<file path="config.mk">
export PLATFORM = asap7
export DESIGN_NAME = hs32_mem_arb
export DESIGN_NICKNAME = d
export VERILOG_FILES = /design/src/rtl/hs32_mem_arb.sv
export SDC_FILE = /design/constraint.sdc
export NUM_CORES = 1
export LEC_CHECK = 0
export BUFFER_PORTS_ARGS = -buffer_cell BUFx2_ASAP7_75t_R
export CORE_ASPECT_RATIO = 0.6
export CORE_MARGIN = 1.2
export CORE_UTILIZATION = 41
export CORNER = BC
export DETAILED_ROUTE_END_ITERATION = 6
export GPL_TIMING_DRIVEN = 0
export PLACE_DENSITY = 0.71
export RECOVER_POWER = 50
export SETUP_SLACK_MARGIN = 50.0
export SYNTH_ARGS = -nofsm -noshare
export SYNTH_HDL_FRONTEND = slang
export SYNTH_SLANG_ARGS = --single-unit
</file>
<file path="constraint.sdc">
# times in ps, capacitances in fF
create_clock -name clk -period 340 [get_ports clk]
set_clock_uncertainty 5 [all_clocks]
set_input_delay 68 -clock clk [delete_from_list [all_inputs] [get_ports clk]]
set_output_delay 68 -clock clk [all_outputs]
set_load 2 [all_outputs]
</file>
<file path="src/rtl/hs32_mem_arb.sv">
// hs32_mem_arb: shares one valid/ready memory port between exec (A) and fetch (B).
// Ports: clk, reset (async, active-low); per requester req/rw/addr/dtw in and
// rdy/err/dtr out; memory side addr_m/rw_m/dtw_m/valid_m out, ready_m/dtr_m in;
// busy is high whenever the arbiter is not idle.
module hs32_mem_arb #(
    parameter int AW        = 32,
    parameter int DW        = 32,
    parameter int PRIO_MODE = 0,
    parameter int TIMEOUT   = 0,
    parameter int TW        = 8
) (
    input  logic          clk,
    input  logic          reset,
    input  logic          req_a,
    input  logic          rw_a,
    input  logic [AW-1:0] addr_a,
    input  logic [DW-1:0] dtw_a,
    output logic          rdy_a,
    output logic          err_a,
    output logic [DW-1:0] dtr_a,
    input  logic          req_b,
    input  logic          rw_b,
    input  logic [AW-1:0] addr_b,
    input  logic [DW-1:0] dtw_b,
    output logic          rdy_b,
    output logic          err_b,
    output logic [DW-1:0] dtr_b,
    output logic [AW-1:0] addr_m,
    output logic          rw_m,
    output logic [DW-1:0] dtw_m,
    output logic          valid_m,
    input  logic          ready_m,
    input  logic [DW-1:0] dtr_m,
    output logic          busy
);

    typedef enum logic [1:0] {IDLE, BUSY, DONE} state_t;

    localparam bit          WD_EN   = (TIMEOUT != 0);
    localparam logic [TW-1:0] WD_LAST =
        TW'((TIMEOUT == 0) ? 0 : TIMEOUT - 1);

    state_t        state_q, state_d;
    // Requester index encoding: 0 = A (exec), 1 = B (fetch).
    logic          gnt_q, gnt_d;
    logic          last_q, last_d;
    logic [TW-1:0] wdog_q, wdog_d;
    logic          valid_q, valid_d;
    logic          rw_q, rw_d;
    logic [AW-1:0] addr_q, addr_d;
    logic [DW-1:0] dtw_q, dtw_d;
    logic          rdy_a_q, rdy_a_d, rdy_b_q, rdy_b_d;
    logic          err_a_q, err_a_d, err_b_q, err_b_d;
    logic [DW-1:0] dtr_a_q, dtr_a_d, dtr_b_q, dtr_b_d;
    logic          busy_q, busy_d;
    logic          win_b;

    // With both requesting, round-robin hands the grant to whoever did not win last.
    always_comb begin
        win_b = req_b;
        if (req_a && req_b) begin
            win_b = (PRIO_MODE != 0) ? 1'b0 : ~last_q;
        end
    end

    always_comb begin
        state_d = state_q;
        gnt_d   = gnt_q;
        last_d  = last_q;
        wdog_d  = wdog_q;
        valid_d = valid_q;
        rw_d    = rw_q;
        addr_d  = addr_q;
        dtw_d   = dtw_q;
        rdy_a_d = rdy_a_q;
        rdy_b_d = rdy_b_q;
        err_a_d = err_a_q;
        err_b_d = err_b_q;
        dtr_a_d = dtr_a_q;
        dtr_b_d = dtr_b_q;
        unique case (state_q)
            IDLE: begin
                if (req_a || req_b) begin
                    gnt_d   = win_b;
                    last_d  = win_b;
                    addr_d  = win_b ? addr_b : addr_a;
                    rw_d    = win_b ? rw_b : rw_a;
                    dtw_d   = win_b ? dtw_b : dtw_a;
                    valid_d = 1'b1;
                    wdog_d  = '0;
                    state_d = BUSY;
                end
            end
            BUSY: begin
                if (ready_m) begin
                    valid_d = 1'b0;
                    state_d = DONE;
                    if (gnt_q) begin
                        rdy_b_d = 1'b1;
                        err_b_d = 1'b0;
                        if (!rw_q) dtr_b_d = dtr_m;
                    end else begin
                        rdy_a_d = 1'b1;
                        err_a_d = 1'b0;
                        if (!rw_q) dtr_a_d = dtr_m;
                    end
                end else if (WD_EN) begin
                    if (wdog_q == WD_LAST) begin
                        // Memory never answered: abort and flag the requester.
                        valid_d = 1'b0;
                        state_d = DONE;
                        if (gnt_q) begin
                            rdy_b_d = 1'b1;
                            err_b_d = 1'b1;
                        end else begin
                            rdy_a_d = 1'b1;
                            err_a_d = 1'b1;
                        end
                    end else begin
                        wdog_d = wdog_q + 1'b1;
                    end
                end
            end
            DONE: begin
                rdy_a_d = 1'b0;
                rdy_b_d = 1'b0;
                err_a_d = 1'b0;
                err_b_d = 1'b0;
                state_d = IDLE;
            end
            default: state_d = IDLE;
        endcase
        busy_d = (state_d != IDLE);
    end

    always_ff @(posedge clk or negedge reset) begin
        if (!reset) begin
            state_q <= IDLE;
            gnt_q   <= 1'b1;
            last_q  <= 1'b1;
            wdog_q  <= '0;
            valid_q <= 1'b0;
            rw_q    <= 1'b0;
            addr_q  <= '0;
            dtw_q   <= '0;
            rdy_a_q <= 1'b0;
            rdy_b_q <= 1'b0;
            err_a_q <= 1'b0;
            err_b_q <= 1'b0;
            dtr_a_q <= '0;
            dtr_b_q <= '0;
            busy_q  <= 1'b0;
        end else begin
            state_q <= state_d;
            gnt_q   <= gnt_d;
            last_q  <= last_d;
            wdog_q  <= wdog_d;
            valid_q <= valid_d;
            rw_q    <= rw_d;
            addr_q  <= addr_d;
            dtw_q   <= dtw_d;
            rdy_a_q <= rdy_a_d;
            rdy_b_q <= rdy_b_d;
            err_a_q <= err_a_d;
            err_b_q <= err_b_d;
            dtr_a_q <= dtr_a_d;
            dtr_b_q <= dtr_b_d;
            busy_q  <= busy_d;
        end
    end

    assign addr_m  = addr_q;
    assign rw_m    = rw_q;
    assign dtw_m   = dtw_q;
    assign valid_m = valid_q;
    assign rdy_a   = rdy_a_q;
    assign rdy_b   = rdy_b_q;
    assign err_a   = err_a_q;
    assign err_b   = err_b_q;
    assign dtr_a   = dtr_a_q;
    assign dtr_b   = dtr_b_q;
    assign busy    = busy_q;

endmodule

</file>
==> impl_metrics.yaml, run 1 <==
detailed_routing:
  dr_wl_m4_um: 418
  first_pass_iters: 3
  m2Wirelength_um: 922
  m3WireLength_mm: 1.03
  drtIter0Drc: 184
  finalWirelength_mm: 2.57
  antenna_left: 0
  via_count: 7744
  vias_per_cell: 6.37
  routedWlPerCell_um: 2.11
  drc: 0
pwr:
  total_power_mw: 3.37
  pwr_density_cell_nw_per_um2: 25500
  leakagePower_nw: 58.7
  worst_ir_drop_vdd_mv: 9.68
yosys:
  synthFlopType: "DFFASRHQNx1"
  yosysWarnings: 1
  syn_area_sq_um: 96.9
  synth_common_cells: "136 x DFFASRHQNx1, 136 x INVx1, 67 x AO21x1"
  netlist.area_leader.share_pct: 53.2
  synth.distinct_cells: 18
  seq_area_frac_synth_pct: 53.2
  async_flop_share_pct: 100
  yosys_register_bits: 136
  yosys-top-cells-area: "DFFASRHQNx1 53%, AOI22x1 9.8%, AOI21x1 7.8%, INVx1 6.1%, AO21x1 6.0%"
  syn-mean-instance-area_sq_um: 0.147
  synthesis.instances: 660
  synth_top_area_cell: "DFFASRHQNx1"
timing:
  slew_viol_final: 0
  fin_setup_tns_ps: 0
  finalSetupViolCount: 0
  finalCritPeriodShare_pct: 63.9
  maxSlewHeadroom_pct: 25.6
  worst_slack_ps: 123
  worstMarginPinSlew_ps: 238
  hold_ws_ps: 10.4
  rsz0062_at_grt: "no"
  hold_violations: 0
  finalCriticalPeriod_ps: 217
  clock.fmax_mhz: 4600
clock_tree:
  clockRootBuffer: "BUFx4"
  insertion_delay_ps: 64
  postCtsSetupBuffers: 0
  ctsResizeCount: 0
  h-tree-depth: 4
  cts_sinks: 136
  cts_buffers: 17
  clk_pin_slew_ps: 15
  ctsHoldBuffers: 0
  cts_tree: "done"
  clk_path_buf_depth: 2
die:
  die_w_um: 22.2
  fp.dieH_um: 14.3
  fp-row-count: 43
  initial_core_util_pct: 42.2
  core_area_sq_um: 229
  die_area_sq_um: 318
  ios: 302
cells_and_area:
  fin_util_pct: 57.7
  syn_to_final_growth_pct: 36.6
  drive_above_1_share_pct: 34.1
  fin_cells: 1215
  fin_nets: 1283
  n_antenna_cell: 0
  stdcell_area_sq_um: 132
min_path:
  hold_class: "input port to asynchronous set/reset pin"
critical_path:
  required_ps: 267
  cp-end-kind: "output port"
  cp_top_family: "flip-flops"
  worst_setup_path_start_kind: "flip-flop"
  crit_chain: "INVx1 -> BUFx2"
  slowest_delay_ps: 52
  critical_path_buf_inv_count: 2
  criticalPathCategory: "flip-flop to output port"
  cp_max_fo: 4
  critPathArrivalTime_ps: 144
  cp_slowest_cell: "DFFASRHQNx1"
placement:
  placed_cells: 1183
  dpl_worst_slack_ps: 112
  place_congestion: 0.557
  place_area_sq_um: 128
  io_buffers: 299
  hpwlAfterDp_mm: 2.05
global_route:
  grt_max_degree: 58
  grt_usage_pct: 9.82
  grt_first_pass_wirelength_mm: 3.99
  first_global_vias: 7411
  grt_overflow_total: 0
job:
  max_cap_viol_count: 0
outcome:
  outcome: "completed"
## metal layers
layer | share of wire [%] | GRT usage, %
M2 | 36 | 21.6
M3 | 40 | 15.9
M4 | 16 | 6.95
M5 | 7.8 | 4.84
M6 | 0 | 0
M7 | 0 | 0
## registers in the layout, summed over array words and instances (netlist names)
| signal | count |
|---|---|
| last_q | 1 |
| dtw_m | 32 |
| addr_m | 32 |
| state_q | 2 |
| rdy_b | 1 |
| dtr_b | 32 |
| rw_m | 1 |
| valid_m | 1 |
| busy | 1 |
| rdy_a | 1 |
| dtr_a | 32 |
## worst paths after layout
path,start,to,slack [ps],cells past startpoint
min in group clk,dtr_m[4],dtr_b[4]$_DFFE_PN0P_,13,2
max in group asynchronous,reset,last_q$_DFFE_PN1P_,154,2
worst max-delay path,rw_m$_DFFE_PN0P_,rw_m,123,2
worst min-delay path,reset,dtr_b[30]$_DFFE_PN0P_,10,1
worst min register to register,valid_m$_DFFE_PN0P_,valid_m$_DFFE_PN0P_,33,1
worst max register to register,state_q[1]$_DFF_PN0_,dtw_m[21]$_DFFE_PN0P_,135,6
## report_power, final
part / leakage, nW / internal, mW / switching, mW / total, mW
clock: 4.55 / 0.346 / 0.267 / 0.613
sequential: 16.2 / 1.07 / 0.243 / 1.31
combinational: 37.9 / 0.674 / 0.773 / 1.45
## cell usage in the layout (no fill, tap or decap), types with 2 or more instances in the layout
cell type    Yosys  routed
INVx1          136     137
NOR2x1          65      65
NAND2x1         65      65
BUFx3           11       8
TIELOx1          1       2
INVx5            0       6
OAI21x1          2       2
BUFx12           0       2
OA21x2           5       5
TIEHIx1          1     136
AO21x1          67      67
AOI21x1         65      65
DFFASRHQNx1    136     136
BUFx2           35     341
AND5x1           2       2
BUFx10           0      16
AOI22x1         65      65
INVx3            0       3
## layout make-up
| class | count | area [sq um] |
|---|---|---|
| fill | 1325 | 97.1 |
| sequential | 136 | 51.6 |
| multi-input combinational | 339 | 35.6 |
| timing repair buffer | 301 | 21.9 |
| tie | 138 | 6.04 |
| inverter | 137 | 5.99 |
| clock buffer | 21 | 3.98 |
| buffer | 46 | 3.47 |
| tap | 86 | 2.51 |
| clock inverter | 11 | 1.24 |
## kinds of logic after synthesis
| kind of cell | synth area share, % |
|---|---|
| compound gates | 24.4 |
| simple gates | 12.5 |
| buf+inv | 9.83 |
| flops | 53.2 |
| other cells | 0.0903 |
No activity file was read; power rests on OpenSTA's default activity.
==> inputs of run 2 (changes only) <==
--- a/config.mk
+++ b/config.mk
@@ -12,7 +12,7 @@
 export CORNER = BC
 export DETAILED_ROUTE_END_ITERATION = 6
 export GPL_TIMING_DRIVEN = 0
-export PLACE_DENSITY = 0.71
+export PLACE_DENSITY = 0.74
 export RECOVER_POWER = 50
 export SETUP_SLACK_MARGIN = 50.0
 export SYNTH_ARGS = -nofsm -noshare
==> constraint.sdc (replaced) <==
# times in ps, capacitances in fF
create_clock -name clk -period 170 [get_ports clk]
set_clock_uncertainty 5 [all_clocks]
set_input_delay 34 -clock clk [delete_from_list [all_inputs] [get_ports clk]]
set_output_delay 34 -clock clk [all_outputs]
set_load 2 [all_outputs]
==> run 2 against run 1 <==
The flow now finishes with violations (setup timing). Die area is the same. Sequential share of layout area fell by 12 points. Wire length rose by 65%. Global-route usage up 3.4 points. Power rose to 2.7 times the previous value. First-iteration DRC count increased by 50%. Sequential power increased by 95%. Clock-buffer cell count is 1 higher. Critical endpoint is now addr_m[28]$_DFFE_PN0P_. Highest routed layer unchanged.
==> impl_metrics.yaml, run 2 (synthesis gave the netlist of run 1 again) <==
outcome:
  outcome: "complete, but fails checks"
  violations: "setup timing"
global_route:
  grt_first_pass_wirelength_mm: 5.35
  grt_max_degree: 58
  grt_overflow_total: 0
  grt_usage_pct: 13.2
  first_global_vias: 9952
critical_path:
  cp_max_fo: 5
  criticalPathCategory: "flip-flop to flip-flop"
  cp_slowest_cell: "DFFASRHQNx1"
  required_ps: 212
  critPathArrivalTime_ps: 222
  cp_top_family: "buffers and inverters"
  worst_setup_path_start_kind: "flip-flop"
  r2r_slack_ps: -10
  critical_path_buf_inv_count: 4
  worstReg2RegEnd: "addr_m[28]$_DFFE_PN0P_"
  cp-end-kind: "flip-flop"
  crit_chain: "BUFx6f -> OAI21x1 -> BUFx6f -> BUFx12f -> BUFx12f -> NAND2x2 -> AOI22x1"
  slowest_delay_ps: 50
  rr_worst_depth: 7
  r2r-start: "last_q$_DFFE_PN1P_"
placement:
  io_buffers: 299
  placed_cells: 1183
  hpwlAfterDp_mm: 2.08
  place_congestion: 0.552
  dpl_worst_slack_ps: -13.6
timing:
  finalCritPeriodShare_pct: 106
  clock.fmax_mhz: 5560
  worst_slack_ps: -9.89
  slew_viol_final: 0
  worstMarginPinSlew_ps: 196
  hold_violations: 0
  finalSetupViolCount: 199
  maxSlewHeadroom_pct: 38.8
  rsz0062_at_grt: "yes"
  hold_ws_ps: 2.42
  finalCriticalPeriod_ps: 180
cells_and_area:
  regArea_sq_um: 51.6
  layout_common_cells: "509 x BUFx2, 299 x BUFx3, 136 x DFFASRHQNx1, 136 x TIEHIx1, 135 x INVx1"
  final_common_cell: "BUFx2"
  multi_input_area_sq_um: 39.7
  fillers: 800
  fin_util_pct: 83.8
  syn_to_final_growth_pct: 98.5
  drive_above_1_share_pct: 59.6
  fin_nets: 1832
  fin_cells: 1763
  n_antenna_cell: 0
clock_tree:
  cts_buffers: 17
  h-tree-depth: 4
  cts_sinks: 136
  cts_tree: "done"
  clk_pin_slew_ps: 13
  clk_path_buf_depth: 2
  clockRootBuffer: "BUFx4"
  insertion_delay_ps: 63
pwr:
  total_power_mw: 9.23
  pwr_density_cell_nw_per_um2: 48000
  leakagePower_nw: 111
  worst_ir_drop_vdd_mv: 23.2
die:
  initial_core_util_pct: 42.2
  die_area_sq_um: 318
  fp-row-count: 43
  ios: 302
  fp.dieH_um: 14.3
  die_w_um: 22.2
  core_area_sq_um: 229
detailed_routing:
  via_count: 11400
  vias_per_cell: 6.46
  finalWirelength_mm: 4.23
  dr_wl_m4_um: 612
  routedWlPerCell_um: 2.40
  drc: 0
  antenna_left: 0
  m3WireLength_mm: 2.03
  m2Wirelength_mm: 1.31
  drtIter0Drc: 276
  first_pass_iters: 4
min_path:
  worstHoldStart: "dtw_a[0]"
  worstHoldEndpoint: "dtw_m[0]$_DFFE_PN0P_"
  hold_class: "input port to flip-flop"
  holdPathStages: 5
job:
  max_cap_viol_count: 0
==> run 2: cell types whose count changed in the layout (fill, tap and decap cells not counted), sizes merged <==
cell     previous run  this run
BUF               368       918
CKINVDC             1         0
INV               147       146
==> run 2: cell type report <==
type | instances | share of cell area [%]
timing repair buffer | 850 | 37.3
buffer | 46 | 5.06
multi-input combinational | 339 | 20.6
clock buffer | 22 | 2.24
inverter | 137 | 3.13
tap | 86 | 1.30
clock inverter | 9 | 0.402
tie | 138 | 3.14
sequential | 136 | 26.8
==> run 2: worst max-delay path by stage <==
stage                                start                      to  slack [ps]  cells past startpoint
finish                  last_q$_DFFE_PN1P_  addr_m[28]$_DFFE_PN0P_         -10                      7
global route          state_q[0]$_DFF_PN0_    dtr_a[8]$_DFFE_PN0P_         -15                      7
CTS                 addr_m[17]$_DFFE_PN0P_              addr_m[17]          -5                      2
detailed placement                   req_b   dtw_m[20]$_DFFE_PN0P_         -14                      7
global placement                     reset      last_q$_DFFE_PN1P_        -114                      1
floorplan             state_q[0]$_DFF_PN0_   dtr_a[10]$_DFFE_PN0P_         0.3                      6
==> run 2: through the flow <==
step                      TNS [ps]  area (sq um)
after floorplan                  0           107
after global placement       -5936           132
after detailed placement      -838           132
after CTS                     -250           180
after global routing         -1713           192
final                         -678           192
==> run 2: report_power, final <==
group | internal [mW] | leakage (nW) | switching [mW]
clock network | 0.738 | 4.66 | 0.539
logic | 3.07 | 90.5 | 2.34
registers | 2.14 | 16.2 | 0.409
==> run 2: worst reg2reg max path, delay by kind of cell, from the launching register on <==
family | cells | stage delay (ps)
buf+inv | 4 | 68
flops | 1 | 50
compound gates | 2 | 32
simple gates | 1 | 11
==> run 2: timing repair <==
item,4_1_cts,5_1_grt
hold endpoints to repair,158,38
setup endpoints to repair,268,268
hold buffers,275,64
setup buffers,124,55
pin swaps,28,54
resized for setup,269,59
gates cloned,28,3
==> run 2: layer usage <==
metal  global-route usage, %  vias to the layer above  part of all wire (%)
M7                         0                        -                     0
M6                         0                        0                     0
M5                      5.69                        0                   6.6
M4                      5.33                      249                    14
M3                      25.0                     1235                    48
M2                      29.3                     5949                    31
M1                         -                     3953                     -
==> inputs of run 3 (changes only) <==
--- a/config.mk
+++ b/config.mk
@@ -14,6 +14,7 @@
 export GPL_TIMING_DRIVEN = 0
 export PLACE_DENSITY = 0.74
 export RECOVER_POWER = 50
+export REMOVE_ABC_BUFFERS = 1
 export SETUP_SLACK_MARGIN = 50.0
 export SYNTH_ARGS = -nofsm -noshare
 export SYNTH_HDL_FRONTEND = slang
==> run 3 against run 2 <==
The run still ends with setup timing unresolved. Largest power group unchanged. Clock power rose by 3%. Final cell count up 0.74%. Register-to-register slack worse by 24 ps. Highest routed layer unchanged.
==> impl_metrics.yaml, run 3 (synthesis gave the netlist of run 1 again) <==
die:
  fp-row-count: 43
  core_area_sq_um: 229
  ios: 302
  fp.dieH_um: 14.3
  initial_core_util_pct: 42.2
  die_w_um: 22.2
  die_area_sq_um: 318
critical_path:
  worst_setup_path_start_kind: "flip-flop"
  critPathArrivalTime_ps: 245
  critical_path.startpoint: "state_q[0]$_DFF_PN0_"
  criticalPathCategory: "flip-flop to flip-flop"
  worstReg2RegEnd: "addr_m[16]$_DFFE_PN0P_"
  cp-end-kind: "flip-flop"
  cp_max_fo: 7
  required_ps: 212
  r2r_slack_ps: -34
  r2r-start: "state_q[0]$_DFF_PN0_"
  rr_worst_depth: 9
cells_and_area:
  final_common_cell: "BUFx2"
  syn_to_final_growth_pct: 102
  fin_nets: 1845
  fin_util_pct: 85.3
  drive_above_1_share_pct: 61.8
  layout_common_cells: "500 x BUFx2, 325 x BUFx3, 136 x DFFASRHQNx1, 136 x TIEHIx1, 135 x INVx1"
  fin_cells: 1776
  n_antenna_cell: 0
min_path:
  worstHoldEndpoint: "dtr_b[22]$_DFFE_PN0P_"
  worstHoldStart: "dtr_m[22]"
  holdPathStages: 4
  hold_class: "input port to flip-flop"
timing:
  hold_violations: 0
  finalCriticalPeriod_ps: 204
  clock.fmax_mhz: 4910
  finalSetupViolCount: 203
  rsz0062_at_grt: "yes"
  worst_slack_ps: -33.6
  maxSlewHeadroom_pct: 31.0
  finalCritPeriodShare_pct: 120
  slew_viol_final: 0
  worstMarginPinSlew_ps: 221
placement:
  placed_cells: 1149
  place_congestion: 0.544
  hpwlAfterDp_mm: 1.90
  io_buffers: 299
pwr:
  worst_ir_drop_vdd_mv: 21.8
  leakagePower_nw: 115
  pwr_density_cell_nw_per_um2: 49300
global_route:
  grt_usage_pct: 14.0
  grt_overflow_total: 0
  grt_max_degree: 59
  grt_first_pass_wirelength_mm: 5.63
  first_global_vias: 9968
clock_tree:
  cts_sinks: 136
  insertion_delay_ps: 62
  clk_path_buf_depth: 2
  cts_tree: "done"
  h-tree-depth: 4
  clockRootBuffer: "BUFx4"
  clk_pin_slew_ps: 12
  cts_buffers: 17
detailed_routing:
  drtIter0Drc: 229
  finalWirelength_mm: 4.52
  m2Wirelength_mm: 1.29
  antenna_left: 0
  via_count: 11700
  first_pass_iters: 4
  drc: 0
  vias_per_cell: 6.61
  routedWlPerCell_um: 2.55
  dr_wl_m4_um: 732
  m3WireLength_mm: 2.27
job:
  max_cap_viol_count: 0
outcome:
  outcome: "complete, but fails checks"
  violations: "setup timing"
run 3: per-stage QoR:
| stage | cell area (sq um) | setup TNS (ps) | total power [mW] | setup WS [ps] | hold WS (ps) |
|---|---|---|---|---|---|
| finish | 196 | -2718 | 9.64 | -33.6 | 2.55 |
| CTS | 181 | -2151 | 8.63 | -25.8 | -19.1 |
| detailed placement | 128 | -8596 | 5.63 | -137 | 33.3 |
| global placement | 124 | -33448 | 5.83 | -288 | 33.1 |
| floorplan | 99.3 | -22106 | 4.74 | -207 | 3.21 |
| global route | 196 | -3760 | 9.85 | -37.2 | -0.283 |
run 3: area by class of cell:
cell class / count / area, sq um
Fill cell: 669 / 33.8
Tie cell: 138 / 6.04
Tap cell: 86 / 2.51
Clock buffer: 26 / 4.90
Clock inverter: 5 / 0.394
Multi-Input combinational cell: 344 / 42.5
Timing Repair Buffer: 904 / 81.7
Inverter: 137 / 6.07
Sequential cell: 136 / 51.6
run 3: what timing repair did:
item | CTS | global route
setup buffers | 147 | 88
endpoints found under the hold margin | 152 | 33
cloned | 25 | 5
setup endpoints to repair | 268 | 269
hold buffers | 271 | 60
resized for setup | 282 | 45
pin swaps | 53 | 55
run 3: worst max-delay path by stage:
stage	slack, ps	end
final	-34	addr_m[16]$_DFFE_PN0P_
after detailed placement	-137	addr_m[6]$_DFFE_PN0P_
after CTS	-26	dtw_m[19]$_DFFE_PN0P_
after global routing	-37	addr_m[16]$_DFFE_PN0P_
after global placement	-288	addr_m[6]$_DFFE_PN0P_
after floorplan	-207	addr_m[0]$_DFFE_PN0P_
run 3: power breakdown:
group,internal (mW),switching (mW)
registers,2.14,0.428
clock network,0.801,0.516
logic,3.26,2.49
run 3: per-layer routing:
metal  part of all wire (%)  up-vias  global-route usage (%)
M1                        -     3990                       -
M2                       28     6189                    30.0
M3                       50     1296                    27.9
M4                       16      261                    6.19
M5                      5.3        0                    4.68
M6                        0        0                       0
M7                        0        -                       0
run 3: worst max-delay path, stage by stage, from the launching register on:
cell and delay, ps:
DFFASRHQNx1 45, BUFx3 19, NAND3x2 12, BUFx16f 19, BUFx16f 14, BUFx16f 14, BUFx16f 15, BUFx12f 14
AOI21x1 9, AOI22x1 15
